**src/rtl/mem_map_ctrl.sv**
```systemverilog
// Address-decoding memory map controller: routes one CPU access at a time to one of
// NREG devices, inserting per-region wait states and flagging unmapped/read-only errors.
module mem_map_ctrl #(
    parameter int                      ADDR_W      = 32,
    parameter int                      DATA_W      = 32,
    parameter int                      NREG        = 3,
    parameter logic [NREG*ADDR_W-1:0]  REGION_BASE = {32'h0000_0800, 32'h0000_0400, 32'h0000_0000},
    parameter logic [NREG*ADDR_W-1:0]  REGION_MASK = {32'hFFFF_FFF0, 32'hFFFF_FF80, 32'hFFFF_FC00},
    parameter logic [NREG-1:0]         REGION_RO   = 3'b010,
    parameter logic [NREG*4-1:0]       REGION_WAIT = {4'd2, 4'd1, 4'd0}
) (
    input  logic                     clk,
    input  logic                     rst,
    input  logic                     req_valid,
    input  logic                     req_we,
    input  logic [ADDR_W-1:0]        req_addr,
    input  logic [DATA_W-1:0]        req_wdata,
    output logic                     req_ready,
    output logic                     rsp_valid,
    output logic [DATA_W-1:0]        rsp_rdata,
    output logic                     rsp_err,
    output logic [NREG-1:0]          sel,
    output logic                     dev_we,
    output logic [ADDR_W-1:0]        dev_addr,
    output logic [DATA_W-1:0]        dev_wdata,
    input  logic [NREG*DATA_W-1:0]   dev_rdata
);

    localparam int RW = (NREG > 1) ? $clog2(NREG) : 1;

    typedef enum logic [1:0] {IDLE, ACCESS, RESP} state_t;

    state_t              state, state_nxt;
    logic [RW-1:0]       region_q;
    logic                we_q;
    logic                err_q;
    logic [3:0]          cnt;
    logic [ADDR_W-1:0]   addr_q;
    logic [DATA_W-1:0]   wdata_q;
    logic [DATA_W-1:0]   rdata_q;

    logic                hit;
    logic [RW-1:0]       hit_idx;
    logic                legal;

    // Scan from the top index down so the lowest matching region wins.
    always_comb begin
        hit     = 1'b0;
        hit_idx = '0;
        for (int i = NREG - 1; i >= 0; i--) begin
            if ((req_addr & REGION_MASK[i*ADDR_W +: ADDR_W]) == REGION_BASE[i*ADDR_W +: ADDR_W]) begin
                hit     = 1'b1;
                hit_idx = i[RW-1:0];
            end
        end
        legal = hit && !(req_we && REGION_RO[hit_idx]);
    end

    always_ff @(posedge clk) begin
        if (rst) begin
            state    <= IDLE;
            region_q <= '0;
            we_q     <= 1'b0;
            err_q    <= 1'b0;
            cnt      <= '0;
            addr_q   <= '0;
            wdata_q  <= '0;
            rdata_q  <= '0;
        end else begin
            state <= state_nxt;
            case (state)
                IDLE: if (req_valid) begin
                    addr_q   <= req_addr;
                    we_q     <= req_we;
                    wdata_q  <= req_wdata;
                    region_q <= hit_idx;
                    err_q    <= !legal;
                    cnt      <= legal ? REGION_WAIT[hit_idx*4 +: 4] : 4'd0;
                    rdata_q  <= '0;
                end
                ACCESS: begin
                    if (cnt != 4'd0)
                        cnt <= cnt - 4'd1;
                    else
                        rdata_q <= we_q ? '0 : dev_rdata[region_q*DATA_W +: DATA_W];
                end
                default: ;
            endcase
        end
    end

    always_comb begin
        state_nxt = state;
        req_ready = 1'b0;
        rsp_valid = 1'b0;
        sel       = '0;
        dev_we    = 1'b0;
        case (state)
            IDLE: begin
                req_ready = 1'b1;
                if (req_valid) state_nxt = legal ? ACCESS : RESP;
            end
            ACCESS: begin
                sel[region_q] = 1'b1;
                if (cnt == 4'd0) begin
                    dev_we    = we_q;
                    state_nxt = RESP;
                end
            end
            RESP: begin
                rsp_valid = 1'b1;
                state_nxt = IDLE;
            end
            default: state_nxt = IDLE;
        endcase
    end

    assign rsp_err   = rsp_valid & err_q;
    assign rsp_rdata = rsp_valid ? rdata_q : '0;
    assign dev_addr  = addr_q;
    assign dev_wdata = wdata_q;

endmodule
```
**config.mk**
```make
export PLATFORM = ihp-sg13g2
export DESIGN_NAME = mem_map_ctrl
export DESIGN_NICKNAME = d
export VERILOG_FILES = /design/src/rtl/mem_map_ctrl.sv
export SDC_FILE = /design/constraint.sdc
export NUM_CORES = 1
export LEC_CHECK = 0
export BUFFER_PORTS_ARGS = -buffer_cell sg13g2_buf_1
export CORE_MARGIN = 18
export CORE_UTILIZATION = 50
export DETAILED_ROUTE_END_ITERATION = 8
export PLACE_DENSITY = 0.83
export SLEW_MARGIN = 25
export SYNTH_ARGS = -nofsm -noshare
export SYNTH_HDL_FRONTEND = slang
export SYNTH_SLANG_ARGS = --single-unit
```
**constraint.sdc**
```tcl
create_clock -name clk -period 1.4 [get_ports clk]
set_input_delay 0.07 -clock clk [delete_from_list [all_inputs] [get_ports clk]]
set_output_delay 0.07 -clock clk [all_outputs]
set_load 0.02 [all_outputs]
```
==> flow_summary.ini, run 1 <==
[run]
maxCapViolCount = 0

[worst_setup_path]
path_delay_family = buffers and inverters
start_kind = flop
required_ns = 1.33
cp_max_fo = 8
r2r_start = state[0]
r2r_slack_ns = 0.13
rr_worst_depth = 6
endpoint_kind = output pin
slowest_stage = dfrbpq_1
timing.rr.end = dev_addr[27]
crit_chain = nor2b_1 > buf_1 > buf_1 > and2_1 > buf_1
critical_path.most_common_cell = buf_1
arrival_ns = 1.22
crit_type = flop to output pin
critPathBufInv = 3
max_stage_delay_ns = 0.21

[drt]
wl_per_cell_um = 25.7
vias = 5994
drtIter0Drc = 337
drc = 0
viasPerCell = 5.41
dr.pass1.iters = 4
final_antenna_net_count = 0
routed_wl_um = 28500

[timing]
setup_violations = 0
slew_headroom = 0.887
finalCritPeriodShare = 0.920
finalCriticalPeriod_ns = 1.29
slew_violations = 0
hold_viol = 0
clock.fmax_ghz = 0.777
skew_ns = 0.00308
fin_setup_tns_ns = 0
drv_fanout = 1
tightest_slew_ns = 0.284

[global_routing]
grt_pass1_vias = 6183
grt-ovfl-total = 0
globalRoutemetal4Util = 0.00615
grt_use_metal2 = 0.298
grt_pass1_wl_um = 43500
grt_use_metal3 = 0.177
grt_usage = 0.117
antenna_found_initial = 0
gr-max-usage-layer = Metal2
grt_max_degree = 17

[yosys]
yosysSeqAreaShare = 0.500
syn_area_per_cell_um2 = 16.6
synth_area_leaders = dfrbpq_1, nand2_1, a21oi_1
synth_top_area_frac = 0.500
ys_warn_count = 1
synth_cells = 625
synth_most_common_cell = nand2_1
synth_commonest_cells = nand2_1, dfrbpq_1, a21oi_1
synth-seq-cells = 106
synth_area_um2 = 10400
ys_dominant_reg_cell = dfrbpq_1
synth_top_cell_by_area = dfrbpq_1
synth.distinct_cells = 32

[pwr]
finalPower_w = 0.00761
p_leak_nw = 412
vdd_ir_drop_max_uv = 6520
p_per_area_nw_per_um2 = 503

[floorplanning]
die_h_um = 180
die-area_um2 = 32500
initial_core_util = 0.518
fp.dieW_um = 180
num_rows = 37
ios = 267
n_tap_cell = 0
core_um2 = 20100

[min_path]
min_to = dev_addr[10]
hold_depth = 3
hp-class = input port to flop
worstHoldStart = req_addr[10]

[final_layout]
num-nets-final = 1268
diodes = 0
area_delta_synth_final_pct = 45.7
multi_input_area_um2 = 4620
fill_cells = 892
drive_gt1_frac = 0.0966
area.sequential_um2 = 5190
post-route-util = 0.754

[place]
dp.final_hpwl_um = 21000
gp_congestion = 0.605
io_buffers = 266

[clock_tree]
cts.path.max_buffers = 2
clock_latency_ns = 0.29
cts_max_level = 4
clock-root-buffer = buf_8
cts_buffers = 17
path_clk_slew_ns = 0.03
cts_tree = built
clock_sinks = 106

[status]
status = finished with violations
violations = fanout limit
## kinds of logic (layout without fill, tap and decap cells)
family	Yosys count	after routing	share of synthesized area
AO/OA/AOI/OAI	147	147	0.151
buffers and inverters	59	437	0.0555
flip-flops	106	106	0.500
multiplexers	32	32	0.0559
other	1	106	0.000698
AND/OR/NAND/NOR	280	280	0.237
## cell usage in the layout, fill, tap and decap left out, types with 7 or more instances in the layout
cell type / instances
dfrbpq_1: 106
and2_1: 34
dlygate4sd3_1: 64
nor4_1: 10
buf_2: 14
o21ai_1: 7
a21oi_2: 30
nor3_1: 8
nand2_1: 169
inv_1: 10
mux2_1: 32
a22oi_1: 33
nand2b_2: 31
buf_1: 321
tiehi: 106
a21oi_1: 74
buf_16: 16
buf_8: 11
## worst reg2reg max path, delay by kind of cell (launching register included)
family                 cells  stage delay (ns)
DFF                        1             0.25
and+or+nand+nor            3             0.48
AOI/OAI and AO/OA          1             0.12
buffers and inverters      2             0.26
## how the worst max path moves through the flow
stage	startpoint	endpoint	slack, ns	depth (start not counted)
2_1_floorplan	state[1]	rdata_q[10]	0.28	6
3_3_place_gp	state[1]	rdata_q[16]	0.21	6
3_5_place_dp	state[0]	dev_addr[29]	0.18	6
4_1_cts	state[1]	rsp_rdata[28]	0.06	4
5_1_grt	state[0]	dev_wdata[21]	-0.009	6
6_report	region_q[1]	sel[2]	0.11	5
## sequential cells by signal, summed over array words and instances, names as in the netlist
signal / count
err_q: 1
we_q: 1
region_q: 2
dev_addr: 32
state: 2
rdata_q: 32
cnt: 4
dev_wdata: 32
## area by class of cell
cell class | instances | area share
clock buffers | 17 | 0.0495
clock inverters | 6 | 0.00216
inverters | 4 | 0.00144
multi-input cells | 459 | 0.305
flip-flops and latches | 106 | 0.343
tie cells | 106 | 0.0508
repair buffers | 410 | 0.248
## stage by stage
step | setup WS (ns) | cell area (um2) | std cells | hold WS, ns
2_1_floorplan | 0.281 | 11200 | 730 | 0.176
3_3_place_gp | 0.211 | 13300 | 1018 | 0.235
3_5_place_dp | 0.183 | 13300 | 1019 | 0.238
4_1_cts | 0.0556 | 15100 | 1106 | 0.0285
5_1_grt | -0.00863 | 15100 | 1108 | 0.0411
6_report | 0.112 | 15100 | 1108 | 0.0440
## power by group
| group | total [W] | internal (W) | switching, W |
|---|---|---|---|
| combinational | 0.000738 | 0.000353 | 0.000385 |
| sequential | 0.00426 | 0.00423 | 0.0000366 |
| clock | 0.00261 | 0.00172 | 0.000887 |
| total | 0.00761 | 0.00630 | 0.00131 |
## per-layer routing
metal / wire [um] / vias up
Metal1: - / 3054
Metal2: 14900 / 2759
Metal3: 12400 / 181
Metal4: 1170 / 0
Metal5: 0 / -
## repair_timing
action | CTS | global route
gates resized for setup | 1 | 1
hold endpoints to repair | 64 | 0
endpoints found under the setup margin | 33 | 7
setup buffers | 0 | 2
hold buffers | 64 | 0
Note: power is estimated with default switching activity, not from simulation.
==> run 2, diff against run 1 <==
Settings changed: RECOVER_POWER set to 100.
==> run 2 against run 1 <==
The flow still finishes with violations (fanout limit). Sequential share of layout area is 0.36 points higher. Clock power hardly changed. Combinational power is 1% lower. Highest routed layer is now Metal5.
==> flow_summary.ini, run 2 (synthesis gave the netlist of run 1 again) <==
[place]
dp.final_hpwl_um = 21000
gp_congestion = 0.605
dpl.cell_count = 1019
io_buffers = 266

[floorplanning]
core_um2 = 20100
die-area_um2 = 32500
n_tap_cell = 0
ios = 267
num_rows = 37
die_h_um = 180
fp.dieW_um = 180
initial_core_util = 0.518

[worst_setup_path]
critical_path.most_common_cell = buf_1
max_stage_delay_ns = 0.25
rr_worst_depth = 6
slowest_stage = dfrbpq_1
crit_chain = nor2b_2 > buf_8 > buf_1 > and2_1 > buf_1
r2r_start = state[0]
critPathBufInv = 3
arrival_ns = 1.23
path_delay_family = buffers and inverters
start_kind = flop
endpoint_kind = output pin
timing.rr.end = rdata_q[22]
required_ns = 1.33
r2r_slack_ns = 0.1
cp_max_fo = 7
crit_type = flop to output pin

[min_path]
hold_depth = 3
hp-class = input port to flop
worstHoldStart = req_addr[10]
min_to = dev_addr[10]

[final_layout]
stdcell_count = 1108
num-nets-final = 1268
diodes = 0
area_delta_synth_final_pct = 44.2
final_cell_mix = buf_1, nand2_1, dfrbpq_1, tiehi, a21oi_1
drive_gt1_frac = 0.0713
layout_commonest_cell = buf_1

[pwr]
vdd_ir_drop_max_uv = 6480
p_per_area_nw_per_um2 = 507
p_leak_nw = 414

[timing]
tightest_slew_ns = 0.275
slew_violations = 0
setup_violations = 0
skew_ns = 0.00325
finalCritPeriodShare = 0.929
drv_fanout = 1
finalCriticalPeriod_ns = 1.30
grt_setup_unrepaired = false
slew_headroom = 0.890
hold_viol = 0
fin_setup_tns_ns = 0
clock.fmax_ghz = 0.769

[status]
status = finished with violations
violations = fanout limit

[clock_tree]
path_clk_slew_ns = 0.03
clock_sinks = 106
cts.path.max_buffers = 2
clock_latency_ns = 0.29
clock-root-buffer = buf_8
cts_max_level = 4
cts_buffers = 17
cts_tree = built

[drt]
vias = 6000
metal3_length_um = 12400
dr.pass1.iters = 5
metal4_length_um = 1320
wl_per_cell_um = 25.7
drc = 0
drtIter0Drc = 386
final_antenna_net_count = 0
viasPerCell = 5.42
wl_metal2_um = 14700
routed_wl_um = 28500

[global_routing]
grt_usage = 0.117
grt_pass1_wl_um = 43500
grt_pass1_vias = 6183
grt-ovfl-total = 0
antenna_found_initial = 0
grt_max_degree = 17

[run]
maxCapViolCount = 0
[run 2: worst max-delay path by stage]
stage | start | endpoint | slack [ns] | cells past startpoint
3_3_place_gp | state[1] | rdata_q[16] | 0.21 | 6
2_1_floorplan | state[1] | rdata_q[10] | 0.28 | 6
6_report | state[1] | rsp_rdata[1] | 0.1 | 5
3_5_place_dp | state[0] | dev_addr[29] | 0.18 | 6
4_1_cts | state[1] | rsp_rdata[28] | 0.06 | 4
5_1_grt | state[0] | rdata_q[7] | 0.003 | 6
[run 2: stage by stage]
stage	worst slack [ns]	instance area, um2	total power (W)	utilization	hold slack, ns
after floorplan	0.281	11200	0.00463	-	0.176
after global placement	0.211	13300	0.00488	0.661	0.235
after detailed placement	0.183	13300	0.00490	0.661	0.238
after CTS	0.0556	15100	0.00762	0.753	0.0285
after global routing	0.00337	15000	0.00781	0.746	0.0411
final	0.0994	15000	0.00760	0.746	0.0454
[run 2: cell type report]
type                    count  area [um2]
tie cells                 106         769
multi-input cells         459        4490
repair buffers            410        3730
clock inverters             6        32.7
fillers                   922        5090
flip-flops and latches    106        5190
inverters                   4        21.8
clock buffers              17         749
[run 2: timing repair]
action,in CTS,in global routing
hold buffers,64,0
gates resized for setup,1,1
setup buffers,0,2
endpoints found under the hold margin,64,0
gates cloned,0,0
endpoints found under the setup margin,33,7
[run 2: power breakdown]
| part | internal [W] | switching [W] |
|---|---|---|
| logic | 0.000349 | 0.000381 |
| clock network | 0.00172 | 0.000884 |
| registers | 0.00423 | 0.0000366 |
[run 2: tightest hold or removal path, delay by kind of cell]
kind	cells	cell delay, ns
buffers and inverters	1	0.12
AND/OR/NAND/NOR	1	0.06
AO/OA/AOI/OAI	1	0.06
[run 2: metal layers]
| metal | part of all wire | up-vias | GRT usage |
|---|---|---|---|
| Metal1 | - | 3054 | - |
| Metal3 | 0.44 | 194 | 0.177 |
| Metal5 | 0.00070 | - | 0 |
| Metal2 | 0.52 | 2749 | 0.298 |
| Metal4 | 0.046 | 3 | 0.00615 |
==> run 3, diff against run 2 <==
Settings changed: ABC_AREA set to 1.
==> run 3 against run 2 <==
The run still ends with fanout limit unresolved. Core utilization shrank 1.4 points. Synthesized area about the same. Largest cell class unchanged. Combinational power is 24% higher. Critical path depth is 2 higher. First-iteration DRC count shrank 3.9%.
==> flow_summary.ini, run 3 <==
[floorplanning]
fp.dieW_um = 180
die_h_um = 180
ios = 267
initial_core_util = 0.518
n_tap_cell = 0
num_rows = 37
core_um2 = 20100
die-area_um2 = 32500

[worst_setup_path]
rr_worst_depth = 7
required_ns = 1.56
cp_max_fo = 8
crit_type = flop to flop
r2r_start = state[0]
endpoint_kind = flop
timing.rr.end = dev_addr[6]
r2r_slack_ns = 0.10
arrival_ns = 1.45
start_kind = flop

[yosys]
synth.distinct_cells = 29
synth-seq-cells = 106
synth_most_common_cell = dfrbpq_1
synth_top_area_frac = 0.500
yosysSeqAreaShare = 0.500
synth_top_cell_by_area = dfrbpq_1
ys_warn_count = 1
synth_area_leaders = dfrbpq_1, a21oi_1, o21ai_1
ys_dominant_reg_cell = dfrbpq_1
syn_area_per_cell_um2 = 15.4
synth_area_um2 = 10400
synth_commonest_cells = dfrbpq_1, a21oi_1, nand2_1
synth_cells = 677

[drt]
vias = 6091
routed_wl_um = 28800
dr.pass1.iters = 5
final_antenna_net_count = 0
drc = 0
viasPerCell = 5.23
drtIter0Drc = 371
wl_per_cell_um = 24.7

[run]
maxCapViolCount = 0

[timing]
finalCritPeriodShare = 0.927
drv_fanout = 1
slew_violations = 0
clock.fmax_ghz = 0.771
setup_violations = 0
tightest_slew_ns = 0.325
fin_setup_tns_ns = 0
grt_setup_unrepaired = false
skew_ns = 0.00540
setup_slack_ns = 0.102
hold_viol = 0
finalCriticalPeriod_ns = 1.30
slew_headroom = 0.870

[final_layout]
drive_gt1_frac = 0.0524
layout_commonest_cell = buf_1
stdcell_count = 1165
final_cell_mix = buf_1, dfrbpq_1, tiehi
final_area_um2 = 14700
area_delta_synth_final_pct = 41.4
diodes = 0
num-nets-final = 1325

[global_routing]
grt_pass1_vias = 6004
grt_usage = 0.117
grt_max_degree = 17
grt-ovfl-total = 0
antenna_found_initial = 0
grt_pass1_wl_um = 43300

[place]
dp.final_hpwl_um = 21500
io_buffers = 266
dpl.cell_count = 1079
gp_congestion = 0.622
dpl_cell_area_um2 = 13000
dp_slack_ns = 0.167

[status]
status = finished with violations
violations = fanout limit

[pwr]
vdd_ir_drop_max_uv = 20900
p_per_area_nw_per_um2 = 536
p_leak_nw = 436

[clock_tree]
cts.path.max_buffers = 2
clock_latency_ns = 0.30
cts_tree = built
path_clk_slew_ns = 0.03
cts_buffers = 17
cts_max_level = 4
clock_sinks = 106
clock-root-buffer = buf_8

[min_path]
hold_depth = 3
hp-class = input port to flop
min_to = dev_addr[27]
worstHoldStart = req_addr[27]
run 3: cell types whose count changed in the layout (fill, tap and decap cells not counted), moves of 33 or more:
| cell | change |
|---|---|
| o21ai_1 | +80 |
| nor2b_1 | +33 |
| nand2_1 | -75 |
| inv_1 | +74 |
| and2_1 | -33 |
run 3: repair_timing:
item	CTS	global route
gates resized for setup	1	4
hold buffers	57	2
endpoints found under the setup margin	5	15
setup buffers	0	4
pin swaps	0	1
hold endpoints to repair	57	2
run 3: cell families (layout without fill, tap and decap cells):
kind of cell	Yosys count	count (layout)	share of synthesized area
compound gates	227	227	0.213
simple gates	210	210	0.165
buf+inv	132	515	0.120
flops	106	106	0.500
other cells	1	106	0.000698
xor+xnor	1	1	0.00140
run 3: cell type report:
class                   count  area [um2]
fillers                   920        5370
flip-flops and latches    106        5190
multi-input cells         438        3920
repair buffers            408        3550
tie cells                 106         769
clock buffers              17         749
inverters                  84         494
clock inverters             6        32.7
run 3: worst max path at each step:
stage	to	startpoint	cells after the start
after floorplan	rdata_q[16]	state[0]	9
after global placement	rdata_q[19]	state[0]	7
after detailed placement	rdata_q[7]	state[0]	7
after CTS	rsp_rdata[5]	state[1]	7
after global routing	rdata_q[20]	state[0]	8
final	dev_addr[6]	state[0]	7
run 3: critical path: stages (launching register included):
cell and delay [ns]:
dfrbpq_1 0.21, nor2_1 0.09, nand2_1 0.20, buf_2 0.17, buf_1 0.13, buf_1 0.16
o21ai_1 0.12, a21oi_1 0.07
run 3: report_power, final:
| group | total, W | internal [W] | switching [W] |
|---|---|---|---|
| clock | 0.00260 | 0.00172 | 0.000882 |
| combinational | 0.000907 | 0.000369 | 0.000538 |
| sequential | 0.00437 | 0.00431 | 0.0000609 |
| total | 0.00788 | 0.00640 | 0.00148 |
run 3: metal layers:
layer / vias to the layer above / global-route usage / wire [um]
Metal1: 3185 / - / -
Metal2: 2687 / 0.310 / 15200
Metal3: 213 / 0.172 / 12100
Metal4: 6 / 0.00437 / 1450
Metal5: - / 0 / 49
run 3: metrics by stage:
step | hold slack, ns | total power (W) | utilization
after floorplan | 0.182 | 0.00489 | -
after global placement | 0.270 | 0.00515 | 0.646
after detailed placement | 0.276 | 0.00517 | 0.646
after CTS | 0.000896 | 0.00788 | 0.731
after global routing | 0.0132 | 0.00812 | 0.732
final | 0.0212 | 0.00788 | 0.732
